File: src/rtl/exec_step_controller.sv
// Run/stop/single-step sequencer for the core: debounced EXEC/STEP buttons, PC breakpoint,
// core halt, stretched core reset and a single datapath clock enable (no gated clock).

module exec_step_debounce #(
  parameter int DEBOUNCE_CYCLES = 4,
  parameter int DB_W            = 16
) (
  input  logic i_clk,
  input  logic i_rst,
  input  logic i_raw,
  output logic o_press
);

  logic            r_s1;
  logic            r_s2;
  logic            r_level;
  logic [DB_W-1:0] r_cnt;
  logic            w_flip;

  // The flip is decided combinationally so the press pulse coincides with the level change.
  assign w_flip  = (r_s2 != r_level) && (r_cnt == DB_W'(DEBOUNCE_CYCLES - 1));
  assign o_press = w_flip & r_s2;

  always_ff @(posedge i_clk or posedge i_rst) begin
    if (i_rst) begin
      r_s1    <= 1'b0;
      r_s2    <= 1'b0;
      r_level <= 1'b0;
      r_cnt   <= '0;
    end else begin
      r_s1 <= i_raw;
      r_s2 <= r_s1;
      if (r_s2 == r_level) begin
        r_cnt <= '0;
      end else if (w_flip) begin
        r_cnt   <= '0;
        r_level <= r_s2;
      end else begin
        r_cnt <= r_cnt + DB_W'(1);
      end
    end
  end

endmodule

// state   | meaning
// STOP    | idle, waits for EXEC (run) or STEP (one instruction)
// RUN     | CPU_EN every cycle until EXEC, breakpoint or halt
// STEP    | exactly one CPU_EN cycle, then back to STOP (or HALTED)
// HALTED  | core executed halt; only RESET leaves
module exec_step_controller #(
  parameter int DEBOUNCE_CYCLES = 4,
  parameter int DB_W            = 16,
  parameter int PC_W            = 8,
  parameter int RST_HOLD        = 4,
  parameter int CNT_W           = 16
) (
  input  logic             CLOCK,
  input  logic             RESET,
  input  logic             EXEC,
  input  logic             STEP,
  input  logic             HALT_REQ,
  input  logic             BP_EN,
  input  logic [PC_W-1:0]  BP_ADDR,
  input  logic [PC_W-1:0]  PC,
  output logic             CPU_EN,
  output logic             RES_SIG,
  output logic             RUNNING,
  output logic [1:0]       STATE,
  output logic [CNT_W-1:0] INSTR_CNT
);

  typedef enum logic [1:0] {
    ST_STOP   = 2'd0,
    ST_RUN    = 2'd1,
    ST_STEP   = 2'd2,
    ST_HALTED = 2'd3
  } state_t;

  localparam int HOLD_W = $clog2(RST_HOLD + 1);

  state_t             r_state;
  state_t             w_state_nxt;
  logic               r_bp_armed;
  logic               w_bp_armed_nxt;
  logic               r_res;
  logic [HOLD_W-1:0]  r_hold_cnt;
  logic [CNT_W-1:0]   r_instr_cnt;
  logic               w_exec_p;
  logic               w_step_p;
  logic               w_bp_hit;
  logic               w_cpu_en;

  exec_step_debounce #(
    .DEBOUNCE_CYCLES (DEBOUNCE_CYCLES),
    .DB_W            (DB_W)
  ) u_db_exec (
    .i_clk   (CLOCK),
    .i_rst   (RESET),
    .i_raw   (EXEC),
    .o_press (w_exec_p)
  );

  exec_step_debounce #(
    .DEBOUNCE_CYCLES (DEBOUNCE_CYCLES),
    .DB_W            (DB_W)
  ) u_db_step (
    .i_clk   (CLOCK),
    .i_rst   (RESET),
    .i_raw   (STEP),
    .o_press (w_step_p)
  );

  // Reset stretch: down-counter, RES_SIG drops on the edge that reaches terminal count.
  always_ff @(posedge CLOCK or posedge RESET) begin
    if (RESET) begin
      r_hold_cnt <= HOLD_W'(RST_HOLD);
      r_res      <= 1'b1;
    end else if (r_hold_cnt != '0) begin
      r_hold_cnt <= r_hold_cnt - HOLD_W'(1);
      if (r_hold_cnt == HOLD_W'(1)) begin
        r_res <= 1'b0;
      end
    end
  end

  always_ff @(posedge CLOCK or posedge RESET) begin
    if (RESET) begin
      r_state    <= ST_STOP;
      r_bp_armed <= 1'b0;
    end else begin
      r_state    <= w_state_nxt;
      r_bp_armed <= w_bp_armed_nxt;
    end
  end

  always_comb begin
    w_state_nxt    = r_state;
    w_bp_armed_nxt = r_bp_armed;
    w_cpu_en       = 1'b0;
    w_bp_hit       = BP_EN && (PC == BP_ADDR) && r_bp_armed;
    case (r_state)
      ST_STOP: begin
        if (!r_res) begin
          if (w_exec_p) begin
            w_state_nxt    = ST_RUN;
            w_bp_armed_nxt = 1'b0;
          end else if (w_step_p) begin
            w_state_nxt = ST_STEP;
          end
        end
      end
      ST_RUN: begin
        w_cpu_en = !w_bp_hit;
        // Arming after the first executed instruction lets a resume at BP_ADDR proceed.
        if (w_cpu_en) begin
          w_bp_armed_nxt = 1'b1;
        end
        if (HALT_REQ && w_cpu_en) begin
          w_state_nxt = ST_HALTED;
        end else if (w_exec_p) begin
          w_state_nxt = ST_STOP;
        end else if (w_bp_hit) begin
          w_state_nxt = ST_STOP;
        end
      end
      ST_STEP: begin
        w_cpu_en    = 1'b1;
        w_state_nxt = HALT_REQ ? ST_HALTED : ST_STOP;
      end
      default: begin
      end
    endcase
  end

  always_ff @(posedge CLOCK or posedge RESET) begin
    if (RESET) begin
      r_instr_cnt <= '0;
    end else if (w_cpu_en) begin
      r_instr_cnt <= r_instr_cnt + CNT_W'(1);
    end
  end

  assign CPU_EN    = w_cpu_en;
  assign RES_SIG   = r_res;
  assign RUNNING   = (r_state == ST_RUN);
  assign STATE     = r_state;
  assign INSTR_CNT = r_instr_cnt;

endmodule

File: config.mk
export PLATFORM = ihp-sg13g2
export DESIGN_NAME = exec_step_controller
export DESIGN_NICKNAME = d
export VERILOG_FILES = /design/src/rtl/exec_step_controller.sv
export SDC_FILE = /design/constraint.sdc
export NUM_CORES = 1
export LEC_CHECK = 0
export BUFFER_PORTS_ARGS = -buffer_cell sg13g2_buf_2
export CAP_MARGIN = 0
export CORE_MARGIN = 25
export CORE_UTILIZATION = 61
export DETAILED_ROUTE_END_ITERATION = 8
export PLACE_DENSITY = 0.95
export SLEW_MARGIN = 20
export SYNTH_ARGS = -nofsm -noshare
export SYNTH_HDL_FRONTEND = slang
export SYNTH_SLANG_ARGS = --single-unit
File: constraint.sdc
create_clock -name CLOCK -period 2.6 [get_ports CLOCK]
set_input_delay 0.13 -clock CLOCK [delete_from_list [all_inputs] [get_ports CLOCK]]
set_output_delay 0.13 -clock CLOCK [all_outputs]
set_load 0.02 [all_outputs]
==> results of run 1 <==
## cells by family after synthesis
| logic type | share of synthesized area [%] |
|---|---|
| AOI/OAI and AO/OA | 3.03 |
| xor gates and xnor gates | 15.8 |
| buffers and inverters | 1.74 |
| DFF | 56.2 |
| muxes | 0.341 |
| and+or+nand+nor | 22.9 |
## area by class of cell
class | instances | area, um^2 | area share (%)
inverters | 13 | 70.8 | 1.14
clock buffers | 17 | 392 | 6.29
multi-input cells | 207 | 2240 | 36.0
repair buffers | 59 | 523 | 8.39
clock inverters | 3 | 16.3 | 0.262
flip-flops and latches | 61 | 2990 | 48.0
## layout by cell type (no fill, tap or decap), types with 3 or more instances in the layout
master,instances
and4_1,4
inv_1,16
buf_8,16
a21oi_1,9
dfrbpq_1,61
or2_1,3
nor3_1,10
nor2_1,41
buf_1,15
xnor2_1,29
nor4_1,5
o21ai_1,6
xor2_1,29
or4_1,5
nand4_1,22
nand2_1,12
and2_1,6
nand3_1,14
nand2b_1,4
buf_2,42
## sequential cells by signal, summed over array words and instances, names as in the netlist
signal and flops:
r_bp_armed 1, STATE 2, u_db_step.r_s1 1, u_db_step.r_cnt 16, u_db_exec.r_s1 1, r_hold_cnt 3, u_db_exec.r_cnt 16, u_db_exec.r_s2 1
RES_SIG 1, u_db_exec.r_level 1, u_db_step.r_s2 1, u_db_step.r_level 1, INSTR_CNT 16
## critical path: stages, from the launching register on
cell	delay, ps
dfrbpq_1	200
nand3_1	130
or4_1	290
buf_1	140
and2_1	120
buf_2	110
## path summary, 6_finish.rpt
path	slack (ps)	endpoint	start
max reg2reg	1250	u_db_exec.r_cnt[14]	u_db_exec.r_cnt[0]
min	30	STATE[0]	HALT_REQ
max	1150	CPU_EN	r_bp_armed
min reg2reg	190	u_db_step.r_s2	u_db_step.r_s1
min in group asynchronous	90	u_db_exec.r_s1	RESET
max in group asynchronous	1740	u_db_exec.r_cnt[1]	RESET
## stage by stage
stage                     util [%]  power (mW)  instance area, um^2  cells  worst slack [ps]
after global placement        68.9        1.53                 5790    338              1380
final                         74.1        2.25                 6230    360              1150
after global routing          74.1        2.33                 6230    360              1040
after floorplan                  -        1.49                 5320    284              1190
after detailed placement      68.9        1.54                 5790    338              1300
after CTS                     74.1        2.27                 6230    360              1150
## power by group
part           internal [mW]  switching [mW]
Combinational         0.0751          0.0989
Clock                  0.466           0.251
Sequential              1.33          0.0359
## per-layer routing
metal   GRT usage, %  share of wire [%]  wire length, um  vias up
Metal3          10.1                 45             4170       80
Metal2          16.5                 51             4740     1052
Metal4         0.184                4.1              384        0
Metal5             0                  0                0        -
Metal1             -                  -                -     1176
## repair_timing
action / in CTS / in global routing
hold buffers: 2 / 0
endpoints found under the hold margin: 2 / 0
gates resized for setup: 0 / 0
==> impl_metrics.csv, run 1 <==
group,metric,value,unit
power_and_ir_drop,leakagePower,183,nW
power_and_ir_drop,ir_worst_vdd,2.48,mV
synthesis,syn_inst,284,
grt,grt_pass1_wl,14600,um
synthesis,synth_ff_type,"dfrbpq_1",
timing,rsz0062_at_grt,"false",
run_status,violations,"fanout limit",
job,max_cap_viol_count,0,
cts,numCtsBuffers,17,
timing,maxSlewViolCount,0,
finish,nNetsFinal,381,
critical_path,path_max_fanout,5,
timing,hold_viol,0,
timing,finalSetupViolCount,0,
timing,min_period,1450,ps
critical_path,cp-end-kind,"output pin",
finish,antenna_cells,0,
die,die-width,143,um
synthesis,synthTopCellsByArea,"dfrbpq_1, xnor2_1, xor2_1, nor2_1, nand4_1",
synthesis,yosys.area.top_type,"dfrbpq_1",
synthesis,synth.most_common_cell,"dfrbpq_1",
drt,postRouteWirelength,9290,um
critical_path,required,2470,ps
timing,tightest_slew,366,ps
place,gp_congestion,0.553,
min_path,hold_class,"input port to register",
power_and_ir_drop,pwr_density_cell,362,mW/mm^2
run_status,status,"finished, violations left",
critical_path,worstSetupStartpointType,"register",
place,portBuffers,42,
timing,fanout_violations,1,
grt,grt_pass1_vias,2261,
die,core-area,0.00840,mm^2
die,tap_cells,0,
die,dieArea,0.0206,mm^2
finish,area_growth,17.1,%
synthesis,ys_seq_elements,61,
cts,cts_sinks,61,
drt,drc,0,
synthesis,synth-seq-area-share,56.2,%
die,row_count,24,
synthesis,syn_area_per_cell,18.7,um^2
grt,grt_usage,6.50,%
grt,gr-total-overflow,0,
synthesis,synth_top_cell_area_share,56.2,%
drt,route.vias.total,2308,
grt,grt_antenna_before_repair,0,
place,dp_hpwl,6910,um
critical_path,worstRegToRegCells,5,
cts,cts-root-buf,"buf_4",
critical_path,path_class,"register to output pin",
critical_path,crit_arrival,1320,ps
drt,final_antenna_net_count,0,
synthesis,synth_cell_types,23,
die,io_pins,43,
timing,skew,3.24,ps
timing,finalSetupTns,0,ps
finish,drive_gt1_share,16.9,%
finish,nFillCells,327,
cts,path_clk_slew,30,ps
synthesis,netlist_top_cells_count,"dfrbpq_1, nor2_1, xnor2_1, xor2_1, nand4_1",
min_path,holdPathStages,3,
timing,period_share,55.9,%
cts,clk_path_buf_depth,2,
synthesis,syn-num-nets,306,
timing,whs,28.8,ps
cts,cts.htree.levels,4,
cts,post-cts-setup-buffers,0,
die,start_util,63.3,%
die,die_y,143,um
synthesis,synth_area,0.00532,mm^2
timing,relSlewSlack,85.4,%
timing,fmax,688,MHz
drt,viasPerCell,6.41,
cts,cts_tree,"built",
drt,drt_iter0_drc,203,
grt,grt_max_degree,17,
cts,clock_latency,330,ps
drt,drt-pass1-iter-count,4,
synthesis,yosysWarnings,1,
drt,post_drt_wl_per_cell,25.8,um
Power figures use the tool's default switching activity.
==> run 2: changes to the inputs <==
- CORE_UTILIZATION: 61 -> 57
- PLACE_DENSITY: 0.95 -> 0.94
- clock period: 2.6 -> 1.4 ns (I/O delays scaled with it)
==> impl_metrics.csv, run 2 (synthesis gave the netlist of run 1 again) <==
group,metric,value,unit
run_status,status,"finished, violations left",
run_status,violations,"fanout limit",
die,die-width,147,um
timing,min_period,1330,ps
drt,viasPerCell,6.32,
cts,numCtsBuffers,17,
drt,drt-pass1-iter-count,4,
place,placed_area,0.00582,mm^2
cts,cts_sinks,61,
timing,maxSlewViolCount,0,
finish,nFillCells,371,
drt,route.vias.total,2314,
critical_path,cp-endpoint,"CPU_EN",
cts,path_clk_slew,30,ps
die,row_count,25,
timing,relSlewSlack,86.7,%
finish,nNetsFinal,387,
die,die_y,147,um
critical_path,required,1330,ps
finish,area_growth,18.5,%
cts,cts.htree.levels,4,
cts,clock_latency,330,ps
job,max_cap_viol_count,0,
finish,final_cell_mix,"dfrbpq_1, buf_2, nor2_1",
critical_path,path_max_fanout,8,
power_and_ir_drop,leakagePower,220,nW
drt,postRouteWirelength,9410,um
die,core-area,0.00907,mm^2
finish,layout_commonest_cell,"dfrbpq_1",
timing,period_share,95.3,%
timing,fanout_violations,1,
cts,cts_tree,"built",
finish,drive_gt1_share,19.1,%
timing,hold_viol,0,
critical_path,r2r_end,"u_db_exec.r_cnt[14]",
critical_path,cp-end-kind,"output pin",
grt,grt_pass1_vias,2313,
grt,grt_pass1_wl,14700,um
critical_path,worstSetupStartpointType,"register",
power_and_ir_drop,fin_total_pwr,4.20,mW
place,place_inst,340,
finish,antenna_cells,0,
drt,post_drt_wl_per_cell,25.7,um
timing,finalSetupViolCount,0,
timing,tightest_slew,332,ps
grt,grt_antenna_before_repair,0,
cts,cts-root-buf,"buf_4",
grt,gr-total-overflow,0,
power_and_ir_drop,pwr_density_cell,666,mW/mm^2
timing,fmax,750,MHz
finish,stdcell_count,366,
critical_path,path_class,"register to output pin",
die,dieArea,0.0215,mm^2
die,tap_cells,0,
critical_path,worstRegToRegCells,5,
critical_path,reg2reg_from,"u_db_exec.r_cnt[4]",
drt,final_antenna_net_count,0,
critical_path,worstSetupStartpoint,"r_bp_armed",
die,start_util,58.7,%
timing,whs,109,ps
critical_path,r2r_slack,100,ps
finish,fin_util,69.5,%
place,portBuffers,42,
power_and_ir_drop,ir_worst_vdd,4.90,mV
place,gp_congestion,0.585,
drt,drc,0,
finish,design_area,0.00631,mm^2
die,io_pins,43,
grt,grt_usage,6.10,%
grt,grt_max_degree,17,
timing,skew,2.16,ps
min_path,hold_class,"input port to asynchronous set/reset pin",
critical_path,crit_arrival,1260,ps
cts,clk_path_buf_depth,2,
place,dp_hpwl,6920,um
drt,drt_iter0_drc,165,
## run 2: final cells by class
type | instances | area [um^2] | share of cell area [%]
Clock buffer | 17 | 392 | 6.21
Inverter | 13 | 70.8 | 1.12
Sequential cell | 61 | 2990 | 47.4
Timing Repair Buffer | 65 | 590 | 9.35
Multi-Input combinational cell | 207 | 2250 | 35.7
Clock inverter | 3 | 16.3 | 0.259
## run 2: timing repair
item,CTS,global route
hold endpoints to repair,4,0
setup endpoints to repair,0,7
resized for setup,0,2
setup buffers,0,3
hold buffers,3,0
## run 2: power by group
| part | internal [mW] | switching [mW] |
|---|---|---|
| logic | 0.144 | 0.192 |
| registers | 2.46 | 0.0683 |
| clock network | 0.865 | 0.467 |
## run 2: how the worst min path moves through the flow
stage	from	endpoint	slack [ps]	depth (start not counted)
finish	RESET	u_db_step.r_cnt[5]	110	2
global route	RESET	u_db_step.r_cnt[6]	110	2
CTS	RESET	u_db_step.r_cnt[5]	90	2
detailed placement	EXEC	u_db_exec.r_s1	160	1
global placement	STEP	u_db_step.r_s1	160	1
floorplan	EXEC	u_db_exec.r_s1	100	0
## run 2: critical path: stages (launching register included)
cell and delay, ps:
dfrbpq_1 200, nand3_1 150, or4_1 250, buf_2 130
and2_1 100, buf_2 100
## run 2: metal layers
layer / track usage, % / routed length [um] / vias to the layer above
Metal1: - / - / 1191
Metal2: 16.1 / 5060 / 1052
Metal4: 0 / 363 / 0
Metal3: 9.13 / 3980 / 71
Metal5: 0 / 0 / -
## run 2: stage by stage
step	setup TNS, ps	worst slack [ps]
2_1_floorplan	0	51.7
3_3_place_gp	0	180
3_5_place_dp	0	120
4_1_cts	0	39.8
5_1_grt	-1.27	-1.27
6_report	0	66.0
==> run 3: changes to the inputs <==
- PLACE_DENSITY: 0.94 -> 0.83
- SETUP_SLACK_MARGIN: unset -> 0.3
- clock period: 1.4 -> 1.45 ns (I/O delays scaled with it)
==> impl_metrics.csv, run 3 (synthesis gave the netlist of run 1 again) <==
group,metric,value,unit
run_status,status,"finished, violations left",
run_status,violations,"fanout limit",
finish,nNetsFinal,435,
grt,grt_max_degree,17,
drt,drt-pass1-iter-count,5,
finish,layout_commonest_cell,"buf_1",
finish,drive_gt1_share,25.4,%
die,tap_cells,0,
timing,finalSetupViolCount,0,
min_path,hold_class,"register to register",
timing,fmax,788,MHz
job,max_cap_viol_count,0,
critical_path,crit_arrival,1470,ps
cts,cts_tree,"built",
cts,cts-root-buf,"buf_4",
critical_path,worstSetupStartpoint,"INSTR_CNT[6]",
die,die_y,147,um
timing,maxSlewViolCount,0,
drt,postRouteWirelength,10300,um
timing,fin_ws,182,ps
die,start_util,58.7,%
cts,clock_latency,320,ps
drt,viasPerCell,6.20,
place,dp_slack,184,ps
finish,nFillCells,353,
cts,numCtsBuffers,17,
min_path,min_from,"u_db_exec.r_s1",
die,core-area,0.00907,mm^2
drt,post_drt_wl_per_cell,24.8,um
critical_path,path_common_cell,"buf_1",
power_and_ir_drop,leakagePower,193,nW
die,row_count,25,
timing,skew,4.70,ps
finish,design_area,0.00682,mm^2
grt,grt_antenna_before_repair,0,
critical_path,r2r_end,"INSTR_CNT[8]",
timing,whs,194,ps
critical_path,reg2reg_from,"INSTR_CNT[6]",
place,portBuffers,42,
timing,min_period,1270,ps
timing,fanout_violations,1,
power_and_ir_drop,ir_worst_vdd,6.64,mV
drt,final_antenna_net_count,0,
critical_path,cp-end-kind,"register",
critical_path,r2r_slack,180,ps
critical_path,required,1650,ps
timing,tightest_slew,251,ps
critical_path,crit_chain,"nand4_1 -> buf_1 -> buf_1 -> buf_1 -> buf_1 -> buf_1 -> buf_1 -> inv_1 -> nand4_1 -> xnor2_1",
grt,grt_pass1_vias,2469,
place,gp_congestion,0.595,
timing,finalSetupTns,0,ps
min_path,holdPathStages,0,
critical_path,crit_slowest_cell,"nand4_1",
power_and_ir_drop,pwr_density_cell,601,mW/mm^2
cts,cts.htree.levels,4,
die,die-width,147,um
drt,drc,0,
finish,area_growth,28.2,%
timing,relSlewSlack,90.0,%
place,placed_area,0.00581,mm^2
critical_path,worstRegToRegCells,10,
critical_path,path_max_fanout,4,
finish,fin_util,75.2,%
critical_path,cp_slowest_stage_delay,210,ps
critical_path,path_class,"register to register",
cts,clk_path_buf_depth,2,
critical_path,worstSetupStartpointType,"register",
finish,multi_input_area,0.00234,mm^2
cts,path_clk_slew,30,ps
grt,grt_pass1_wl,15500,um
timing,rsz0062_at_grt,"true",
grt,grt_usage,6.41,%
place,dp_hpwl,6750,um
min_path,holdPathEnd,"u_db_exec.r_s2",
drt,drt_iter0_drc,178,
place,place_inst,340,
drt,route.vias.total,2568,
power_and_ir_drop,fin_total_pwr,4.10,mW
die,io_pins,43,
die,dieArea,0.0215,mm^2
finish,antenna_cells,0,
timing,period_share,87.5,%
cts,cts_sinks,61,
finish,regArea,0.00301,mm^2
finish,stdcell_count,414,
finish,final_cell_mix,"buf_1, buf_2, dfrbpq_1",
timing,hold_viol,0,
grt,gr-total-overflow,0,
[run 3: cell types whose count changed in the layout (fill, tap and decap cells not counted), sizes merged]
cell and change:
dlygate4sd3 +1, buf +47
[run 3: layer usage]
metal / vias to the layer above / GRT usage [%] / routed length [um]
Metal1: 1290 / - / -
Metal2: 1169 / 16.5 / 5190
Metal3: 105 / 9.82 / 4460
Metal4: 4 / 0.107 / 622
Metal5: - / 0 / 17
[run 3: worst max path at each step]
stage	to	cells after the start	slack, ps
3_5_place_dp	r_bp_armed	5	180
6_report	INSTR_CNT[8]	10	180
5_1_grt	CPU_EN	5	120
3_3_place_gp	r_bp_armed	5	210
4_1_cts	CPU_EN	5	230
2_1_floorplan	INSTR_CNT[10]	5	310
[run 3: cell type report]
cell class / instances / share of cell area [%]
multi-input combinational: 207 / 34.3
clock inverter: 3 / 0.239
clock buffer: 17 / 5.75
timing repair buffer: 113 / 14.4
inverter: 13 / 1.06
sequential: 61 / 44.2
[run 3: critical path: cells and delay by family, from the launching register on]
kind / cells / cell delay, ps
AND/OR/NAND/NOR: 2 / 330
XOR/XNOR: 1 / 130
buffers and inverters: 7 / 500
flip-flops: 1 / 200
[run 3: report_power, final]
group / switching (mW) / internal [mW]
Clock: 0.459 / 0.834
Combinational: 0.200 / 0.158
Sequential: 0.0583 / 2.39
Total: 0.717 / 3.38
[run 3: what timing repair did]
item | CTS | global route
setup buffers | 22 | 28
endpoints found under the hold margin | 7 | 0
hold buffers | 4 | 0
endpoints found under the setup margin | 18 | 22
pin swaps | 13 | 23
gates resized for setup | 16 | 23
